## src/rtl/rope_pkg.sv

```systemverilog
// Shared types and defaults for the rope display.
// Contents:
//   rope_state_t   per-rope state: IDLE, MOVING, HELD
//   speed_t        signed speed at the default width
//   x_t            11-bit pixel X coordinate
//   *_COLOR_DEF    RGB332 defaults for moving and held ropes
package rope_pkg;

    localparam int SPEED_W_DEF = 5;

    typedef enum logic [1:0] {IDLE, MOVING, HELD} rope_state_t;
    typedef logic signed [SPEED_W_DEF-1:0] speed_t;
    typedef logic [10:0] x_t;

    localparam logic [7:0] ROPE_COLOR_DEF = 8'hA4;
    localparam logic [7:0] HELD_COLOR_DEF = 8'hE0;

endpackage

```

## src/rtl/rope_channel.sv

```systemverilog
// A single swinging rope. It holds the rope's position, signed speed,
// pending-toggle flag, collision-hold counter, and its registered
// drawing request.
// Ports:
//   clk, rst              clock, async active-high reset
//   sof, enable           frame pulse, run enable
//   pixel_x, pixel_y      current VGA pixel
//   speed_cfg, speed_load shadow speed value and its latch strobe
//   dir_toggle, collision direction-reverse and hold requests
//   x                     left-edge X
//   speed_out             speed while MOVING, 0 otherwise
//   dr, dr_held           registered hit and held status for the pixel
module rope_channel
    import rope_pkg::*;
#(
    parameter int X_INIT      = 100,
    parameter int X_MIN       = 40,
    parameter int X_MAX       = 300,
    parameter int SPEED_W     = 5,
    parameter int HOLD_FRAMES = 30,
    parameter int ROPE_Y_TOP  = 100,
    parameter int ROPE_LEN    = 240,
    parameter int ROPE_W      = 4
) (
    input  logic                      clk,
    input  logic                      rst,
    input  logic                      sof,
    input  logic                      enable,
    input  logic [10:0]               pixel_x,
    input  logic [10:0]               pixel_y,
    input  logic signed [SPEED_W-1:0] speed_cfg,
    input  logic                      speed_load,
    input  logic                      dir_toggle,
    input  logic                      collision,
    output x_t                        x,
    output logic signed [SPEED_W-1:0] speed_out,
    output logic                      dr,
    output logic                      dr_held
);
    localparam int CW = $clog2(HOLD_FRAMES + 1);
    localparam logic signed [SPEED_W-1:0] V_MIN = {1'b1, {(SPEED_W-1){1'b0}}};
    localparam logic signed [SPEED_W-1:0] V_SAT = {1'b1, {(SPEED_W-2){1'b0}}, 1'b1};
    localparam logic signed [11:0] LIM_LO = 12'(X_MIN);
    localparam logic signed [11:0] LIM_HI = 12'(X_MAX);
    localparam logic [11:0] Y_LO = 12'(ROPE_Y_TOP);
    localparam logic [11:0] Y_HI = 12'(ROPE_Y_TOP + ROPE_LEN);
    localparam logic [11:0] W12  = 12'(ROPE_W);

    rope_state_t state, state_next;
    logic signed [SPEED_W-1:0] v, v_base, v_next, shadow;
    x_t x_next;
    logic [CW-1:0] hold_cnt, hold_next;
    logic ld_pend, tog_pend, coll_pend;
    logic signed [11:0] sum;
    logic move, bounce;

    always_ff @(posedge clk or posedge rst) begin
        if (rst)      state <= IDLE;
        else if (sof) state <= state_next;
    end

    always_comb begin
        state_next = state;
        if (!enable) begin
            state_next = IDLE;
        end else begin
            case (state)
                IDLE:    state_next = MOVING;
                MOVING:  if (coll_pend) state_next = HELD;
                HELD:    if (hold_cnt == '0) state_next = MOVING;
                default: state_next = IDLE;
            endcase
        end
    end

    always_comb speed_out = (state == MOVING) ? v : '0;

    // A pending load replaces v before the bounce test. Motion happens in
    // any frame whose resulting state is MOVING, including the frame that
    // enters MOVING. A bounce and a pending toggle together negate v once.
    always_comb begin
        v_base = ld_pend ? shadow : v;
        move   = enable && (state_next == MOVING);
        sum    = $signed({1'b0, x}) +
                 $signed({{(12-SPEED_W){v_base[SPEED_W-1]}}, v_base});
        x_next = x;
        bounce = 1'b0;
        if (move) begin
            if (sum > LIM_HI) begin
                x_next = LIM_HI[10:0];
                bounce = 1'b1;
            end else if (sum < LIM_LO) begin
                x_next = LIM_LO[10:0];
                bounce = 1'b1;
            end else begin
                x_next = sum[10:0];
            end
        end
        v_next = (bounce || (enable && tog_pend)) ? -v_base : v_base;
        hold_next = hold_cnt;
        if (state == MOVING && state_next == HELD)
            hold_next = CW'(HOLD_FRAMES - 1);
        else if (state == HELD && state_next == HELD)
            hold_next = hold_cnt - CW'(1);
    end

    // Request strobes come after the frame update, so a request that
    // arrives on the startOfFrame cycle carries into the next frame.
    always_ff @(posedge clk or posedge rst) begin
        if (rst) begin
            x         <= 11'(X_INIT);
            v         <= SPEED_W'(1);
            shadow    <= SPEED_W'(1);
            hold_cnt  <= '0;
            ld_pend   <= 1'b0;
            tog_pend  <= 1'b0;
            coll_pend <= 1'b0;
        end else begin
            if (sof) begin
                x         <= x_next;
                v         <= v_next;
                hold_cnt  <= hold_next;
                ld_pend   <= 1'b0;
                coll_pend <= 1'b0;
                if (enable) tog_pend <= 1'b0;
            end
            if (speed_load) begin
                shadow  <= (speed_cfg == V_MIN) ? V_SAT : speed_cfg;
                ld_pend <= 1'b1;
            end
            if (dir_toggle) tog_pend  <= 1'b1;
            if (collision)  coll_pend <= 1'b1;
        end
    end

    always_ff @(posedge clk or posedge rst) begin
        if (rst) begin
            dr      <= 1'b0;
            dr_held <= 1'b0;
        end else begin
            dr <= ({1'b0, pixel_x} >= {1'b0, x}) &&
                  ({1'b0, pixel_x} <  ({1'b0, x} + W12)) &&
                  ({1'b0, pixel_y} >= Y_LO) &&
                  ({1'b0, pixel_y} <  Y_HI);
            dr_held <= (state == HELD);
        end
    end

endmodule

```

## src/rtl/multi_rope_controller.sv

```systemverilog
// Owns ROPES rope channels that are split into a left group and a right
// group. The block merges their drawing requests into one prioritised
// colour and index, and exports positions and effective speeds.
// Ports:
//   clk, reset                 clock, async active-high reset
//   startOfFrame, enable       frame pulse, run enable
//   pixelX, pixelY             current VGA pixel
//   speed_cfg, speed_load      packed per-rope speeds and their latch strobe
//   dirToggle, monkeyCollision per-rope reverse and hold requests
//   ropeDR, anyRopeDR          per-rope and merged drawing requests
//   ropeRGB, hitIndex          colour and index of the lowest-index hit rope
//   ropeX, SIGNED_SPEEDS       packed per-rope X and effective speed
module multi_rope_controller
    import rope_pkg::*;
#(
    parameter int ROPES        = 6,
    parameter int LEFT_ROPES   = 3,
    parameter int LEFT_X0      = 100,
    parameter int RIGHT_X0     = 400,
    parameter int ROPE_SPACING = 40,
    parameter int X_MIN_L      = 40,
    parameter int X_MAX_L      = 300,
    parameter int X_MIN_R      = 340,
    parameter int X_MAX_R      = 600,
    parameter int ROPE_Y_TOP   = 100,
    parameter int ROPE_LEN     = 240,
    parameter int ROPE_W       = 4,
    parameter int SPEED_W      = 5,
    parameter int HOLD_FRAMES  = 30,
    parameter logic [7:0] ROPE_COLOR = ROPE_COLOR_DEF,
    parameter logic [7:0] HELD_COLOR = HELD_COLOR_DEF
) (
    input  logic                       clk,
    input  logic                       reset,
    input  logic                       startOfFrame,
    input  logic                       enable,
    input  logic [10:0]                pixelX,
    input  logic [10:0]                pixelY,
    input  logic [ROPES*SPEED_W-1:0]   speed_cfg,
    input  logic                       speed_load,
    input  logic [ROPES-1:0]           dirToggle,
    input  logic [ROPES-1:0]           monkeyCollision,
    output logic [ROPES-1:0]           ropeDR,
    output logic                       anyRopeDR,
    output logic [7:0]                 ropeRGB,
    output logic [$clog2(ROPES)-1:0]   hitIndex,
    output logic [ROPES*11-1:0]        ropeX,
    output logic [ROPES*SPEED_W-1:0]   SIGNED_SPEEDS
);
    localparam int IW = $clog2(ROPES);

    logic [ROPES-1:0] held;

    for (genvar i = 0; i < ROPES; i++) begin : g_rope
        localparam bit IS_LEFT = (i < LEFT_ROPES);
        rope_channel #(
            .X_INIT      (IS_LEFT ? LEFT_X0 + i * ROPE_SPACING
                                  : RIGHT_X0 + (i - LEFT_ROPES) * ROPE_SPACING),
            .X_MIN       (IS_LEFT ? X_MIN_L : X_MIN_R),
            .X_MAX       (IS_LEFT ? X_MAX_L : X_MAX_R),
            .SPEED_W     (SPEED_W),
            .HOLD_FRAMES (HOLD_FRAMES),
            .ROPE_Y_TOP  (ROPE_Y_TOP),
            .ROPE_LEN    (ROPE_LEN),
            .ROPE_W      (ROPE_W)
        ) u_channel (
            .clk        (clk),
            .rst        (reset),
            .sof        (startOfFrame),
            .enable     (enable),
            .pixel_x    (pixelX),
            .pixel_y    (pixelY),
            .speed_cfg  (speed_cfg[i*SPEED_W +: SPEED_W]),
            .speed_load (speed_load),
            .dir_toggle (dirToggle[i]),
            .collision  (monkeyCollision[i]),
            .x          (ropeX[i*11 +: 11]),
            .speed_out  (SIGNED_SPEEDS[i*SPEED_W +: SPEED_W]),
            .dr         (ropeDR[i]),
            .dr_held    (held[i])
        );
    end

    assign anyRopeDR = |ropeDR;

    // Scan from the highest index down so the lowest hit index wins.
    always_comb begin
        hitIndex = '0;
        ropeRGB  = '0;
        for (int unsigned k = 0; k < ROPES; k++) begin
            if (ropeDR[ROPES-1-k]) begin
                hitIndex = IW'(ROPES - 1 - k);
                ropeRGB  = held[ROPES-1-k] ? HELD_COLOR : ROPE_COLOR;
            end
        end
    end

endmodule

```

## config.mk

```make
export PLATFORM = asap7
export DESIGN_NAME = multi_rope_controller
export DESIGN_NICKNAME = d
export VERILOG_FILES = /design/src/rtl/rope_pkg.sv /design/src/rtl/rope_channel.sv /design/src/rtl/multi_rope_controller.sv
export SDC_FILE = /design/constraint.sdc
export NUM_CORES = 1
export LEC_CHECK = 0
export BUFFER_PORTS_ARGS = -buffer_cell BUFx2_ASAP7_75t_R
export CORE_ASPECT_RATIO = 1.5
export CORE_MARGIN = 1
export CORE_UTILIZATION = 58
export CORNER = BC
export CTS_CLUSTER_DIAMETER = 25
export CTS_CLUSTER_SIZE = 40
export DETAILED_ROUTE_END_ITERATION = 6
export PLACE_DENSITY = 0.8
export SLEW_MARGIN = 5
export SYNTH_ARGS = -nofsm -noshare
export SYNTH_HDL_FRONTEND = slang
export SYNTH_SLANG_ARGS = --single-unit
```

## constraint.sdc

```tcl
# times in ps, capacitances in fF
create_clock -name clk -period 790 [get_ports clk]
set_input_delay 118.5 -clock clk [delete_from_list [all_inputs] [get_ports clk]]
set_output_delay 118.5 -clock clk [all_outputs]
set_load 1 [all_outputs]
```

==> impl.org, run 1 <==
** CTS
- TritonCTS built the clock tree.
- Worst-case clock buffer depth :: 2
- Number of H-tree levels :: 4
- Hold bufs inserted after CTS :: 0
- Clock-pin slew reported for the worst setup and hold paths after clock tree synthesis :: 13 ps
- Latest clock arrival within the worst-skew pair :: 65 ps
- Total number of clock tree sinks :: 184
- Buffer count from post-CTS setup fixing :: 0
- Post-CTS repair changed the size of 0 cells.
- Counting the buffers created by CTS gives 17.
- The cell sitting at the root of the clock tree is a BUFx8.

** Floorplanning
- Cell Rows :: between 90 and 100
- Once the floorplan was initialized, standard cells occupied approximately 60% of the core.
- The die is 19.11 um wide.
- The floorplan step set the die height to between 20 and 30 um.
- Core Footprint :: ~430 um^2
- Ports placed on the boundary :: 183
- The die covers ~530 um^2.

** Routing
- Post-route DRC violation count :: 0
- Average wire per cell in the routed design :: approximately 2.4 um
- First-iteration detailed-routing DRC count :: ~590
- Detailed-route wire length :: about 6000 um
- First-pass DRT Iterations :: 4
- Number of vias after detailed routing :: between 20000 and 25000
- ANT nets after route :: 0
- Drt via density :: around 8.2

** Critical path
- Worst setup path endpoint :: g_rope[5].u_channel.v[4]
- The worst register-to-register path ends at g_rope[5].u_channel.v[4].
- Critical path startpoint category :: register
- In this run the critical register-to-register path is launched from g_rope[3].u_channel.ld_pend.
- Setup slack on the worst reg-to-reg path comes out at 279 ps.
- Worst path arrival time :: 556 ps
- CP endpoint kind :: register
- For the worst flop-to-flop path, the logic depth is 16.
- At the worst endpoint, the required time is 835 ps.
- Highest fanout seen on the critical path :: a little under 60
- Critical Path Start :: g_rope[3].u_channel.ld_pend
- The critical path is of the register to register type.

** Timing
- Setup clock skew after layout :: 9.368 ps
- Max Clk Rate :: 1955 MHz
- Setup repair after global routing left no endpoint under its margin.
- Fin crit period :: between 500 and 600 ps
- Final-report max-slew violation count :: 0
- For the final routed database, the setup TNS stands at 0 ps.
- The count of final hold-check violations was 0.
- Slew at the pin with the worst max-slew slack :: roughly 210 ps
- Headroom to the max-slew limit came out at 35.19%.
- Setup violations remaining at the end of the flow were counted as 0.
- Share of the clock period used by the worst path after layout :: ~65%

** Power
- Summed over all cells, the static leakage comes to approximately 160 nW.
- Maximum VDD drop :: 3.045 mV
- Relative contribution of combinational cells to total power :: between 60 and 70%
- Switching component of the power :: between 0.001 and 0.0015 W
- Power spread over the standard cell area amounts to between 10000 and 15000 nW/um^2.
- In this run switching power makes up between 40% and 50% of total power.
- Internal power :: 0.001568 W
- Registers are responsible for around a quarter of the overall power.
- Of the total power, the clock network draws 13.9%.

** Place
- DP HPWL :: 4535 um
- Count of buffers from port buffering :: about 170
- At the end of routability-driven placement, the weighted congestion stood at around 0.59.
- Placed Instances :: 2437

** Synthesis
- Top FF cell, synth :: DFFASRHQNx1
- In this run, distinct cell masters in the synthesized netlist total 53.
- Synth area leader :: DFFASRHQNx1
- Counting flops with an async set or reset pin after synthesis yields a share of 100.0%.
- Summed instance area of the synthesized netlist :: around 250 um^2
- The synthesized design contains around 180 register bits.
- In the synthesized netlist, the number of instances is slightly above 2000.
- After synthesis, flip-flops and latches occupy 27.40% of the total area.
- After synthesis, the largest area contributor takes up 27.40% of total cell area.
- Sorting the synthesized cells by area gives the leading types as DFFASRHQNx1 27%, AO21x1 6.7%, NAND2x1 4.7%.
- The average instance in the mapped netlist occupies between 0.1 and 0.15 um^2.
- For this run, the number of Yosys warnings is 1.

** Final layout
- In the final design database the tool counted between 2000 and 2500 nets.
- Of the cells placed in the final design, the portion with a size suffix greater than 1 is approximately 33%.
- Leaving out fill and tap cells, the most frequent cells in the layout are 206 x INVx1, 196 x AO21x1, 184 x DFFASRHQNx1, 184 x TIEHIx1, 167 x BUFx2.
- The count of cells in the finished layout, fillers not included, comes to ~2500.
- The layout has 2330 filler cells.
- Diodes inserted :: 0
- The library cell used most frequently in the layout, excluding fill and tap cells, is INVx1.
- Multi-input gate area :: between 150 and 200 um^2
- Area growth syn-to-layout :: 8.425%
- Register area :: about 70 um^2

** GRT
- For this run, the total global-route usage over all layers was measured as a little over an eighth.
- Maximum number of pins on one net before global-route repair :: 89
- The number of global-route vias before repair is around 19000.
- First-pass GRT wire length :: 9277 um
- After global routing the overflow that remains totals 0.

** Flow run
- Max-cap violations :: 0

** Status
- Run status :: completed

** Worst hold path
- In this run the worst hold path is classified as register to register.
per-layer routing:
metal	vias to the layer above	routed length (um)	GRT usage, %
M7	-	0	0
M6	0	0	0
M5	2	168	2.972
M4	153	738	3.425
M3	1425	3282	30.90
M2	11150	1812	27.69
M1	7435	-	-
flip-flops by register name, indices dropped and copies added (netlist names), 6 cells and up:
signal / count
g_rope.u_channel.x: 57
g_rope.u_channel.hold_cnt: 30
g_rope.u_channel.shadow: 30
g_rope.u_channel.v: 30
g_rope.u_channel.state: 12
g_rope.u_channel.coll_pend: 6
g_rope.u_channel.dr: 6
g_rope.u_channel.dr_held: 6
g_rope.u_channel.tog_pend: 6
cells by family after synthesis:
kind of cell,synth area share (%)
other,0.03436
XOR/XNOR,5.635
adder cells (fa/ha/maj),3.860
buffers and inverters,8.579
AO/OA/AOI/OAI,30.81
flip-flops,27.40
AND/OR/NAND/NOR,23.69
worst min path at each step:
stage | startpoint | end | slack (ps) | cells past startpoint
finish | g_rope[5].u_channel.hold_cnt[4] | g_rope[5].u_channel.hold_cnt[4] | 38 | 1
detailed placement | g_rope[3].u_channel.hold_cnt[4] | g_rope[3].u_channel.hold_cnt[4] | 37 | 1
global route | g_rope[5].u_channel.hold_cnt[4] | g_rope[5].u_channel.hold_cnt[4] | 39 | 1
floorplan | g_rope[5].u_channel.hold_cnt[4] | g_rope[5].u_channel.hold_cnt[4] | 36 | 1
CTS | g_rope[3].u_channel.hold_cnt[4] | g_rope[3].u_channel.hold_cnt[4] | 38 | 1
global placement | g_rope[3].u_channel.hold_cnt[4] | g_rope[3].u_channel.hold_cnt[4] | 38 | 1
per-stage QoR:
stage | power [W] | util [%] | hold slack (ps) | worst slack, ps | instance area (um^2)
after floorplan | 0.002236 | - | 36.24 | 156.9 | 263.1
after global placement | 0.002373 | 62.05 | 37.52 | 291.4 | 268.7
after detailed placement | 0.002399 | 62.05 | 37.49 | 282.9 | 268.7
after CTS | 0.002790 | 63.74 | 38.39 | 276.9 | 276.0
after global routing | 0.002887 | 63.74 | 39.37 | 266.2 | 276.0
final | 0.002802 | 63.74 | 38.30 | 278.6 | 276.0
cell usage after synthesis, drive strengths merged (66+ instances only):
cell / n
INV: 209
AO21: 198
DFFASRHQN: 184
BUF: 156
NAND2: 137
AND2: 111
OA21: 110
AND3: 94
OR3: 87
NOR2: 84
XNOR2: 78
OA211: 74
AOI21: 66
power by group through the flow:
stage,combinational (W),clock [W],sequential (W)
floorplan,0.00169,0,0.000547
global placement,0.00171,0,0.000659
detailed placement,0.00174,0,0.000663
CTS,0.00174,0.000392,0.000656
global route,0.00182,0.000404,0.000668
finish,0.00175,0.000391,0.000658
worst max-delay path, stage by stage, from the launching register on:
cell and delay, ps:
DFFASRHQNx1 49, BUFx3 54, AND2x2 38, AOI21x1 22, AND2x2 23, FAx1 23, FAx1 30, INVx1 13
MAJx2 29, MAJx2 26, XNOR2x1 19, OR5x1 31, OA211x2 28, OA21x2 21, AO221x1 41, AOI21x1 15
OA31x2 23
final cells by class:
cell class	count	share of cell area (%)
Clock buffer	21	2.197
Clock inverter	11	0.4490
Inverter	209	3.338
Multi-Input combinational cell	1486	59.02
Sequential cell	184	25.27
Tap cell	188	1.986
Tie cell	197	3.122
Timing Repair Buffer	173	4.622
(Power assumes the default switching activity.)
==> run 2, diff against run 1 <==
ABC_AREA = 1   (was default)
clock period = 510 ps   (was 790 ps; I/O delays follow)
==> impl.org, run 2 <==
** Status
- The run finished with clean final reports.

** GRT
- Vias in the first global route :: 18550 (-0.40%)
- The first-pass GRT wire length came to 9594 um (+3.4%).
- The total overflow reported by the global router was 0 (unchanged).
- The M4 global-route usage came to 2.645% (-0.78 points).
- The M2 usage in global routing came to 29.93% (+2.2 points).
- After global routing, the most crowded layer is M3.
- Global-route total usage across every layer :: 13.57% (+0.092 points)
- The pin count of the biggest net entering global routing is 83 (-6.7%).
- The M3 track demand over resource is 30.53% (-0.36 points).

** Routing
- M4 Routed Length :: 701 um (-5.0%)
- The wire length per cell after detailed routing was 2.271 um (-6.6%).
- The wire length on M3 came to 3273 um (-0.27%).
- First-pass DRT Iterations :: 5 (+1)
- The remaining design rule violation count was 0 (unchanged).
- Number of vias after detailed routing :: 19910 (-1.2%)
- The antenna violation net count after detailed routing is 0 (unchanged).
- The routed length on M2 came to 2043 um (+13%).
- Detailed-route wire length :: 6134 um (+2.2%)
- The average vias per placed instance is 7.372 (-9.7%).
- The first-iteration detailed-routing DRC count is 396 (-33%).

** Timing
- The worst slack on hold paths was 22.72 ps (-15.58 ps).
- The achievable frequency is 2143 MHz (+9.6%).
- Final number of setup-violating endpoints :: 0 (unchanged)
- Relative slew margins :: 37.01% (+1.8 points)
- Setup repair after global routing missed its margin :: no
- The count of final hold-check violations is 0 (unchanged).
- The transition at the pin with the smallest max-transition slack came to 201.6 ps (-5.808 ps).
- The final cycle utilization of the critical path is 91.50% (+27 points).
- Fin crit period :: 466.6 ps (-44.81 ps)
- Final-report max-slew violation count :: 0 (unchanged)
- The setup total negative slack was 0 ps (unchanged).
- Min setup slack post-route :: 43.37 ps (-235.2 ps)
- The maximum clock skew at final layout came to 8.052 ps (-1.316 ps).

** Place
- Placed Instances :: 2669 (+9.5%)
- Count of buffers from port buffering :: 167 (unchanged)
- The post-place setup slack came to 62.18 ps (-220.7 ps).
- The estimated wirelength of the detail-placed design came to 4887 um (+7.7%).
- GPL Wtd Cong :: 0.6256 (+5.5%)

** Synthesis
- Leading cell types by total area after synthesis :: DFFASRHQNx1 26%, NAND2x1 9.0%, NOR2x1 7.7%
- The post-synth design cell area was 266.1 um^2 (+4.5%).
- The share of the synthesized area in the top cell type is 26.21% (-1.2 points).
- Among all cell types in the netlist, the one instantiated most often is INVx1.
- Top FF cell, synth :: DFFASRHQNx1
- The total of flip-flops plus latches after synthesis is 184 (unchanged).
- The mean post-synth cell area is 0.1204 um^2 (-3.7%).
- Count of cell types in the netlist :: 47 (-11%)
- Share of async-settable or async-resettable flops after synthesis :: 100.0% (unchanged)
- DFFASRHQNx1 takes more of the synthesized area than any other cell.
- Top cells by instance count after synthesis :: 333 x INVx1, 275 x NAND2x1, 235 x NOR2x1
- The sequential share of the synthesized area came to 26.21% (-1.2 points).
- Number of warnings reported in the yosys synthesis log :: 1 (unchanged)
- The synthesized instance count came to 2210 (+8.5%).

** Critical path
- Cell Chain, Critical Path :: BUFx3 > BUFx6f > OR2x4 > NAND2x1 > FAx1 > INVx1 > NAND3x1 > NOR2x1 > NAND2x1 > NAND2x2 > XOR2x2 > NAND2x2 > NOR2x1 > NAND2x1 > AOI21x1 > NAND2x2 > AOI21x1 > AND2x2 > OAI21x1
- The critical path data arrival time is 512 ps (-44 ps).
- Worst Path Class, Setup :: register to register
- The number of buffers and inverters on the critical path came to 3 (+1).
- Required time reported for the critical path endpoint :: 555 ps (-280 ps)
- The kind of cell with the highest combined delay along the critical path is simple AND/OR/NAND/NOR gates.
- On the critical path, the stage with the largest delay is an instance of DFFASRHQNx1.
- Highest fanout seen on the critical path :: 25 (-57%)
- The peak per-stage delay on the critical path was 66 ps (+12 ps).
- CP endpoint kind :: register
- The worst setup path is launched from a register.

** Floorplanning
- Cell Rows :: 96 (+2.1%)
- The starting density of the core is 58.86% (+0.072 points).
- Ports placed on the boundary :: 183 (unchanged)
- The y dimension of the die is 28.23 um (+2.1%).
- Die Outline Area :: 550.2 um^2 (+4.1%)
- Die Width :: 19.49 um (+2.0%)
- Core Footprint :: 452.1 um^2 (+4.4%)

** CTS
- Latest clock arrival within the worst-skew pair :: 64 ps (about the same)
- Worst-case clock buffer depth :: 2 (unchanged)
- The number of levels the H-tree was split into is 4 (unchanged).
- The number of post-CTS setup repair buffers was 0 (unchanged).
- The cts-stage hold buffer count is 0 (unchanged).
- The CTS sink count came to 184 (unchanged).
- The root buffer cell chosen for the clock tree is BUFx8.
- The total clock buffers created by CTS is 17 (unchanged).
- Clock tree from TritonCTS :: done
- The register clock-pin slew on the reported worst setup and hold paths was 15 ps (+2 ps).
- The post-cts repair resize count was 0 (unchanged).

** Final layout
- The fraction of final layout cells with drive strength greater than 1 came to 24.27% (-8.6 points).
- The sequential cell area was 69.75 um^2 (unchanged).
- The multi-input combinational cell area is 171.2 um^2 (+5.1%).
- Register with the most flip-flops :: g_rope.u_channel.x
- The post-layout net count was 2572 (+9.7%).
- The total inserted antenna cells was 0 (unchanged).
- Final cell count without fillers :: 2701 (+9.4%)
- Fraction of the core area covered by cells at the end of the flow :: 64.94% (+1.2 points)
- Number of fill cells :: 2397 (+2.9%)
- Largest register FFs :: 57 (unchanged)
- Area growth syn-to-layout :: 10.33%
- The library cell used most frequently in the layout, excluding fill and tap cells, is INVx1.
- The library cells used most frequently in the layout, excluding fill and tap cells, are 332 x INVx1, 275 x NAND2x1, 235 x NOR2x1.

** Power
- The static leakage came to 163.3 nW (+3.6%).
- Maximum VDD drop :: 4.809 mV (+58%)
- The power per standard cell area was 15640 nW/um^2 (+54%).

** Flow run
- Max-cap violations :: 0 (unchanged)

** Worst hold path
- Path category of the worst min-delay check :: input pin to register
## run 2: path summary, 6_finish.rpt
check,start,end,slack [ps],cells after the start
min in group asynchronous,reset,g_rope[1].u_channel.hold_cnt[4],41,2
worst min-delay path,dirToggle[4],g_rope[4].u_channel.tog_pend,23,2
worst max-delay path,g_rope[3].u_channel.ld_pend,g_rope[2].u_channel.v[4],43,19
worst min register to register,g_rope[3].u_channel.hold_cnt[4],g_rope[3].u_channel.hold_cnt[4],37,1
worst max register to register,g_rope[3].u_channel.ld_pend,g_rope[2].u_channel.v[4],43,19
max in group asynchronous,reset,g_rope[0].u_channel.x[6],333,3
## run 2: layout make-up
class | instances | share of cell area [%]
flip-flops and latches | 184 | 23.76
well taps | 192 | 1.907
multi-input cells | 1575 | 58.30
inverters | 343 | 5.229
clock buffers | 17 | 1.808
clock inverters | 15 | 1.485
repair buffers | 178 | 4.574
tie cells | 197 | 2.935
## run 2: metal layers
metal,up-vias,share of wire [%]
M1,7512,-
M2,10990,33
M3,1316,53
M4,94,11
M5,0,1.9
M6,0,0
M7,-,0
## run 2: cell families after synthesis
group	count (synthesis)	synth area share, %
xor gates and xnor gates	136	8.208
buffers and inverters	449	9.425
AOI/OAI and AO/OA	611	26.02
adders and majority gates	27	1.523
and+or+nand+nor	801	28.58
DFF	184	26.21
other	2	0.03288
## run 2: report_power, final
| part | internal [W] | switching, W |
|---|---|---|
| Sequential | 0.000684 | 0.000221 |
| Clock | 0.000335 | 0.000298 |
| Combinational | 0.00131 | 0.00174 |
## run 2: metrics by stage
stage / cell area, um^2 / power [W]
floorplan: 274.6 / 0.003575
global placement: 283.9 / 0.003901
detailed placement: 283.9 / 0.003947
CTS: 293.6 / 0.004584
global route: 293.6 / 0.004751
finish: 293.6 / 0.004591
==> run 3, diff against run 2 <==
CORE_UTILIZATION = 60   (was 58)
PLACE_DENSITY = 0.82   (was 0.8)
==> impl.org, run 3 (synthesized netlist as in run 2, its figures left out) <==
** Floorplanning
- Core Footprint :: 439.1 um^2 (-2.9%)
- The starting density of the core is 60.60% (+1.7 points).
- Ports placed on the boundary :: 183 (unchanged)
- The y dimension of the die came to 27.79 um (-1.6%).
- Die Width :: 19.19 um (-1.5%)
- The cell row count was 95 (-1.0%).
- The die area came to 533.4 um^2 (-3.0%).

** GRT
- The overall fraction of global-route tracks in use was 14.23% (+0.66 points).
- The total overflow reported by the global router came to 0 (unchanged).
- First-pass GRT wire length :: 9675 um (+0.84%)
- The pin count of the biggest net entering global routing came to 92 (+11%).
- Vias in the first global route :: 18820 (+1.4%)

** Final layout
- Largest register FFs :: 57 (unchanged)
- Layout net count :: 2572 (unchanged)
- Highest-count cells in the layout ignoring fill and taps :: 332 x INVx1, 275 x NAND2x1, 235 x NOR2x1
- Most common library cell in the layout ignoring fill and taps :: INVx1
- More flip-flops sit in one register than any other, and that register is g_rope.u_channel.x.
- The filler cell count is 2390 (-0.29%).
- Share of layout cells above drive strength 1 :: 24.27% (unchanged)
- Final cell count without fillers :: 2699 (-0.074%)
- Diodes inserted :: 0 (unchanged)
- From synthesis to final layout, the design area changed by 9.611%.

** CTS
- The post-cts repair resize count came to 0 (unchanged).
- The number of levels the H-tree was split into is 4 (unchanged).
- The register clock-pin slew on the reported worst setup and hold paths was 14 ps (about the same).
- Clock buffers created by TritonCTS :: 17 (unchanged)
- Worst-case clock buffer depth :: 2 (unchanged)
- Clock tree from TritonCTS :: done
- Clock tree root driver cell :: BUFx8
- The cts-stage hold buffer count is 0 (unchanged).
- Latest clock arrival within the worst-skew pair :: 63 ps (-2 ps)
- The CTS sink count came to 184 (unchanged).
- Buffer count from post-CTS setup fixing :: 0 (unchanged)

** Critical path
- Critical path startpoint category :: register
- CP endpoint kind :: register
- Worst Path Class, Setup :: register to register
- Worst path arrival time :: 517 ps (+6 ps)
- Number of cells on the worst reg-to-reg path :: 18 (-1)
- The worst setup slack for register-to-register paths is 45 ps (about the same).
- In this run the critical register-to-register path is launched from g_rope[3].u_channel.ld_pend.
- Destination of the worst register-to-register timing path :: g_rope[4].u_channel.v[1]
- Highest fanout seen on the critical path :: 24 (-4.0%)
- The required arrival time at the worst endpoint was 562 ps (+7 ps).

** Timing
- Setup repair after global routing left no endpoint under its margin.
- The clock period minus final worst setup slack was 465.5 ps (-1.155 ps).
- Min setup slack post-route :: 44.53 ps (+1.155 ps)
- The number of max-slew violations in the final report came to 0 (unchanged).
- The worst slew margin relative to its limit is 20.87% (-16 points).
- Setup Total Neg Slack :: 0 ps (unchanged)
- Final Hold Vio Count :: 0 (unchanged)
- The maximum clock skew at final layout came to 6.326 ps (-1.725 ps).
- Slew at the pin with the worst max-slew slack :: 253.2 ps (+51.63 ps)
- The final cycle utilization of the critical path came to 91.27% (-0.23 points).
- Max Clk Rate :: 2148 MHz (+0.25%)
- The count of endpoints failing setup in the final report was 0 (unchanged).

** Power
- Power per unit of standard cell area :: 15670 nW/um^2 (+0.21%)
- Leakage dissipation :: 162.7 nW (-0.35%)
- Maximum VDD drop :: 5.478 mV (+14%)
- Power consumption :: 0.004570 W (-0.44%)

** Routing
- Number of vias after detailed routing :: 19830 (-0.40%)
- The average vias per placed instance came to 7.348 (-0.33%).
- The wire length per cell after detailed routing was 2.304 um (+1.5%).
- The first-iteration detailed-routing DRC count came to 413 (+4.3%).
- The remaining design rule violation count is 0 (unchanged).
- ANT nets after route :: 0 (unchanged)
- First-pass DRT Iterations :: 4 (-1)
- Detailed-route wire length :: 6219 um (+1.4%)

** Place
- Placed Instances :: 2667 (-0.075%)
- The count of buffers from port buffering is 167 (unchanged).
- DP HPWL :: 4942 um (+1.1%)
- Pre-CTS setup slack :: 55.38 ps (-6.797 ps)
- The placer congestion estimate is 0.6111 (-2.3%).

** Status
- Run status :: completed

** Flow run
- The max capacitance violation total was 0 (unchanged).

** Worst hold path
- Hold Path Cell Cnt :: 2 (unchanged)
- For hold timing, the worst endpoint is g_rope[5].u_channel.tog_pend.
- Startpoint of the worst hold path :: dirToggle[5]
- Path category of the worst min-delay check :: input pin to register
-- run 3: cell types whose count changed in the layout (fill, tap and decap cells not counted), sizes merged --
cell / previous run / this run
CKINVDC: 12 / 4
INV: 346 / 352
BUF: 195 / 197
-- run 3: how the worst max path moves through the flow --
stage                     slack (ps)                   startpoint  cells after the start                       end
after CTS                         49  g_rope[3].u_channel.ld_pend                     19  g_rope[3].u_channel.v[4]
after global routing              27  g_rope[3].u_channel.ld_pend                     18  g_rope[5].u_channel.v[3]
after floorplan                   72  g_rope[3].u_channel.ld_pend                     22  g_rope[5].u_channel.v[4]
after detailed placement          55  g_rope[3].u_channel.ld_pend                     19  g_rope[3].u_channel.v[4]
after global placement            63  g_rope[3].u_channel.ld_pend                     19  g_rope[3].u_channel.v[3]
final                             45  g_rope[3].u_channel.ld_pend                     18  g_rope[4].u_channel.v[1]
-- run 3: worst max-delay path, cell delays in order, from the launching register on --
cell and delay, ps:
DFFASRHQNx1 79, BUFx6f 31, NAND2x1 27, NAND2x1 36
FAx1 36, NAND3x1 29, NOR2x1 13, NAND2x1 14
NAND2x1 12, XOR2x2 31, OAI21x1 16, INVx2 10
OAI21x1 9, AOI21x1 13, OAI21x1 22, NAND2x2 19
NOR2x1 11, OAI21x1 13, OAI21x1 10
-- run 3: per-stage QoR --
stage	util [%]	hold WS, ps	cell area (um^2)
2_1_floorplan	-	35.47	274.6
3_3_place_gp	64.64	37.08	283.8
3_5_place_dp	64.64	37.60	283.8
4_1_cts	66.43	22.51	291.7
5_1_grt	66.43	20.44	291.7
6_report	66.43	24.01	291.7
-- run 3: area by class of cell --
| class | count | area, um^2 | share of cell area [%] |
|---|---|---|---|
| tie cells | 197 | 8.617 | 2.954 |
| clock inverters | 13 | 2.143 | 0.7349 |
| multi-input cells | 1575 | 171.2 | 58.69 |
| repair buffers | 178 | 13.37 | 4.584 |
| clock buffers | 19 | 5.715 | 1.960 |
| flip-flops and latches | 184 | 69.75 | 23.92 |
| inverters | 343 | 15.35 | 5.264 |
| well taps | 190 | 5.540 | 1.900 |
-- run 3: metal layers --
| metal | track usage, % | part of all wire, % | wire [um] |
|---|---|---|---|
| M6 | 0 | 0 | 0 |
| M4 | 3.351 | 13 | 778 |
| M7 | 0 | 0 | 0 |
| M5 | 2.716 | 2.1 | 133 |
| M3 | 32.42 | 54 | 3369 |
| M2 | 30.24 | 31 | 1938 |
-- run 3: power by group --
part,internal (W),switching (W)
sequential,0.000685,0.000223
combinational,0.00131,0.00175
clock,0.000340,0.000260
total,0.00233,0.00224
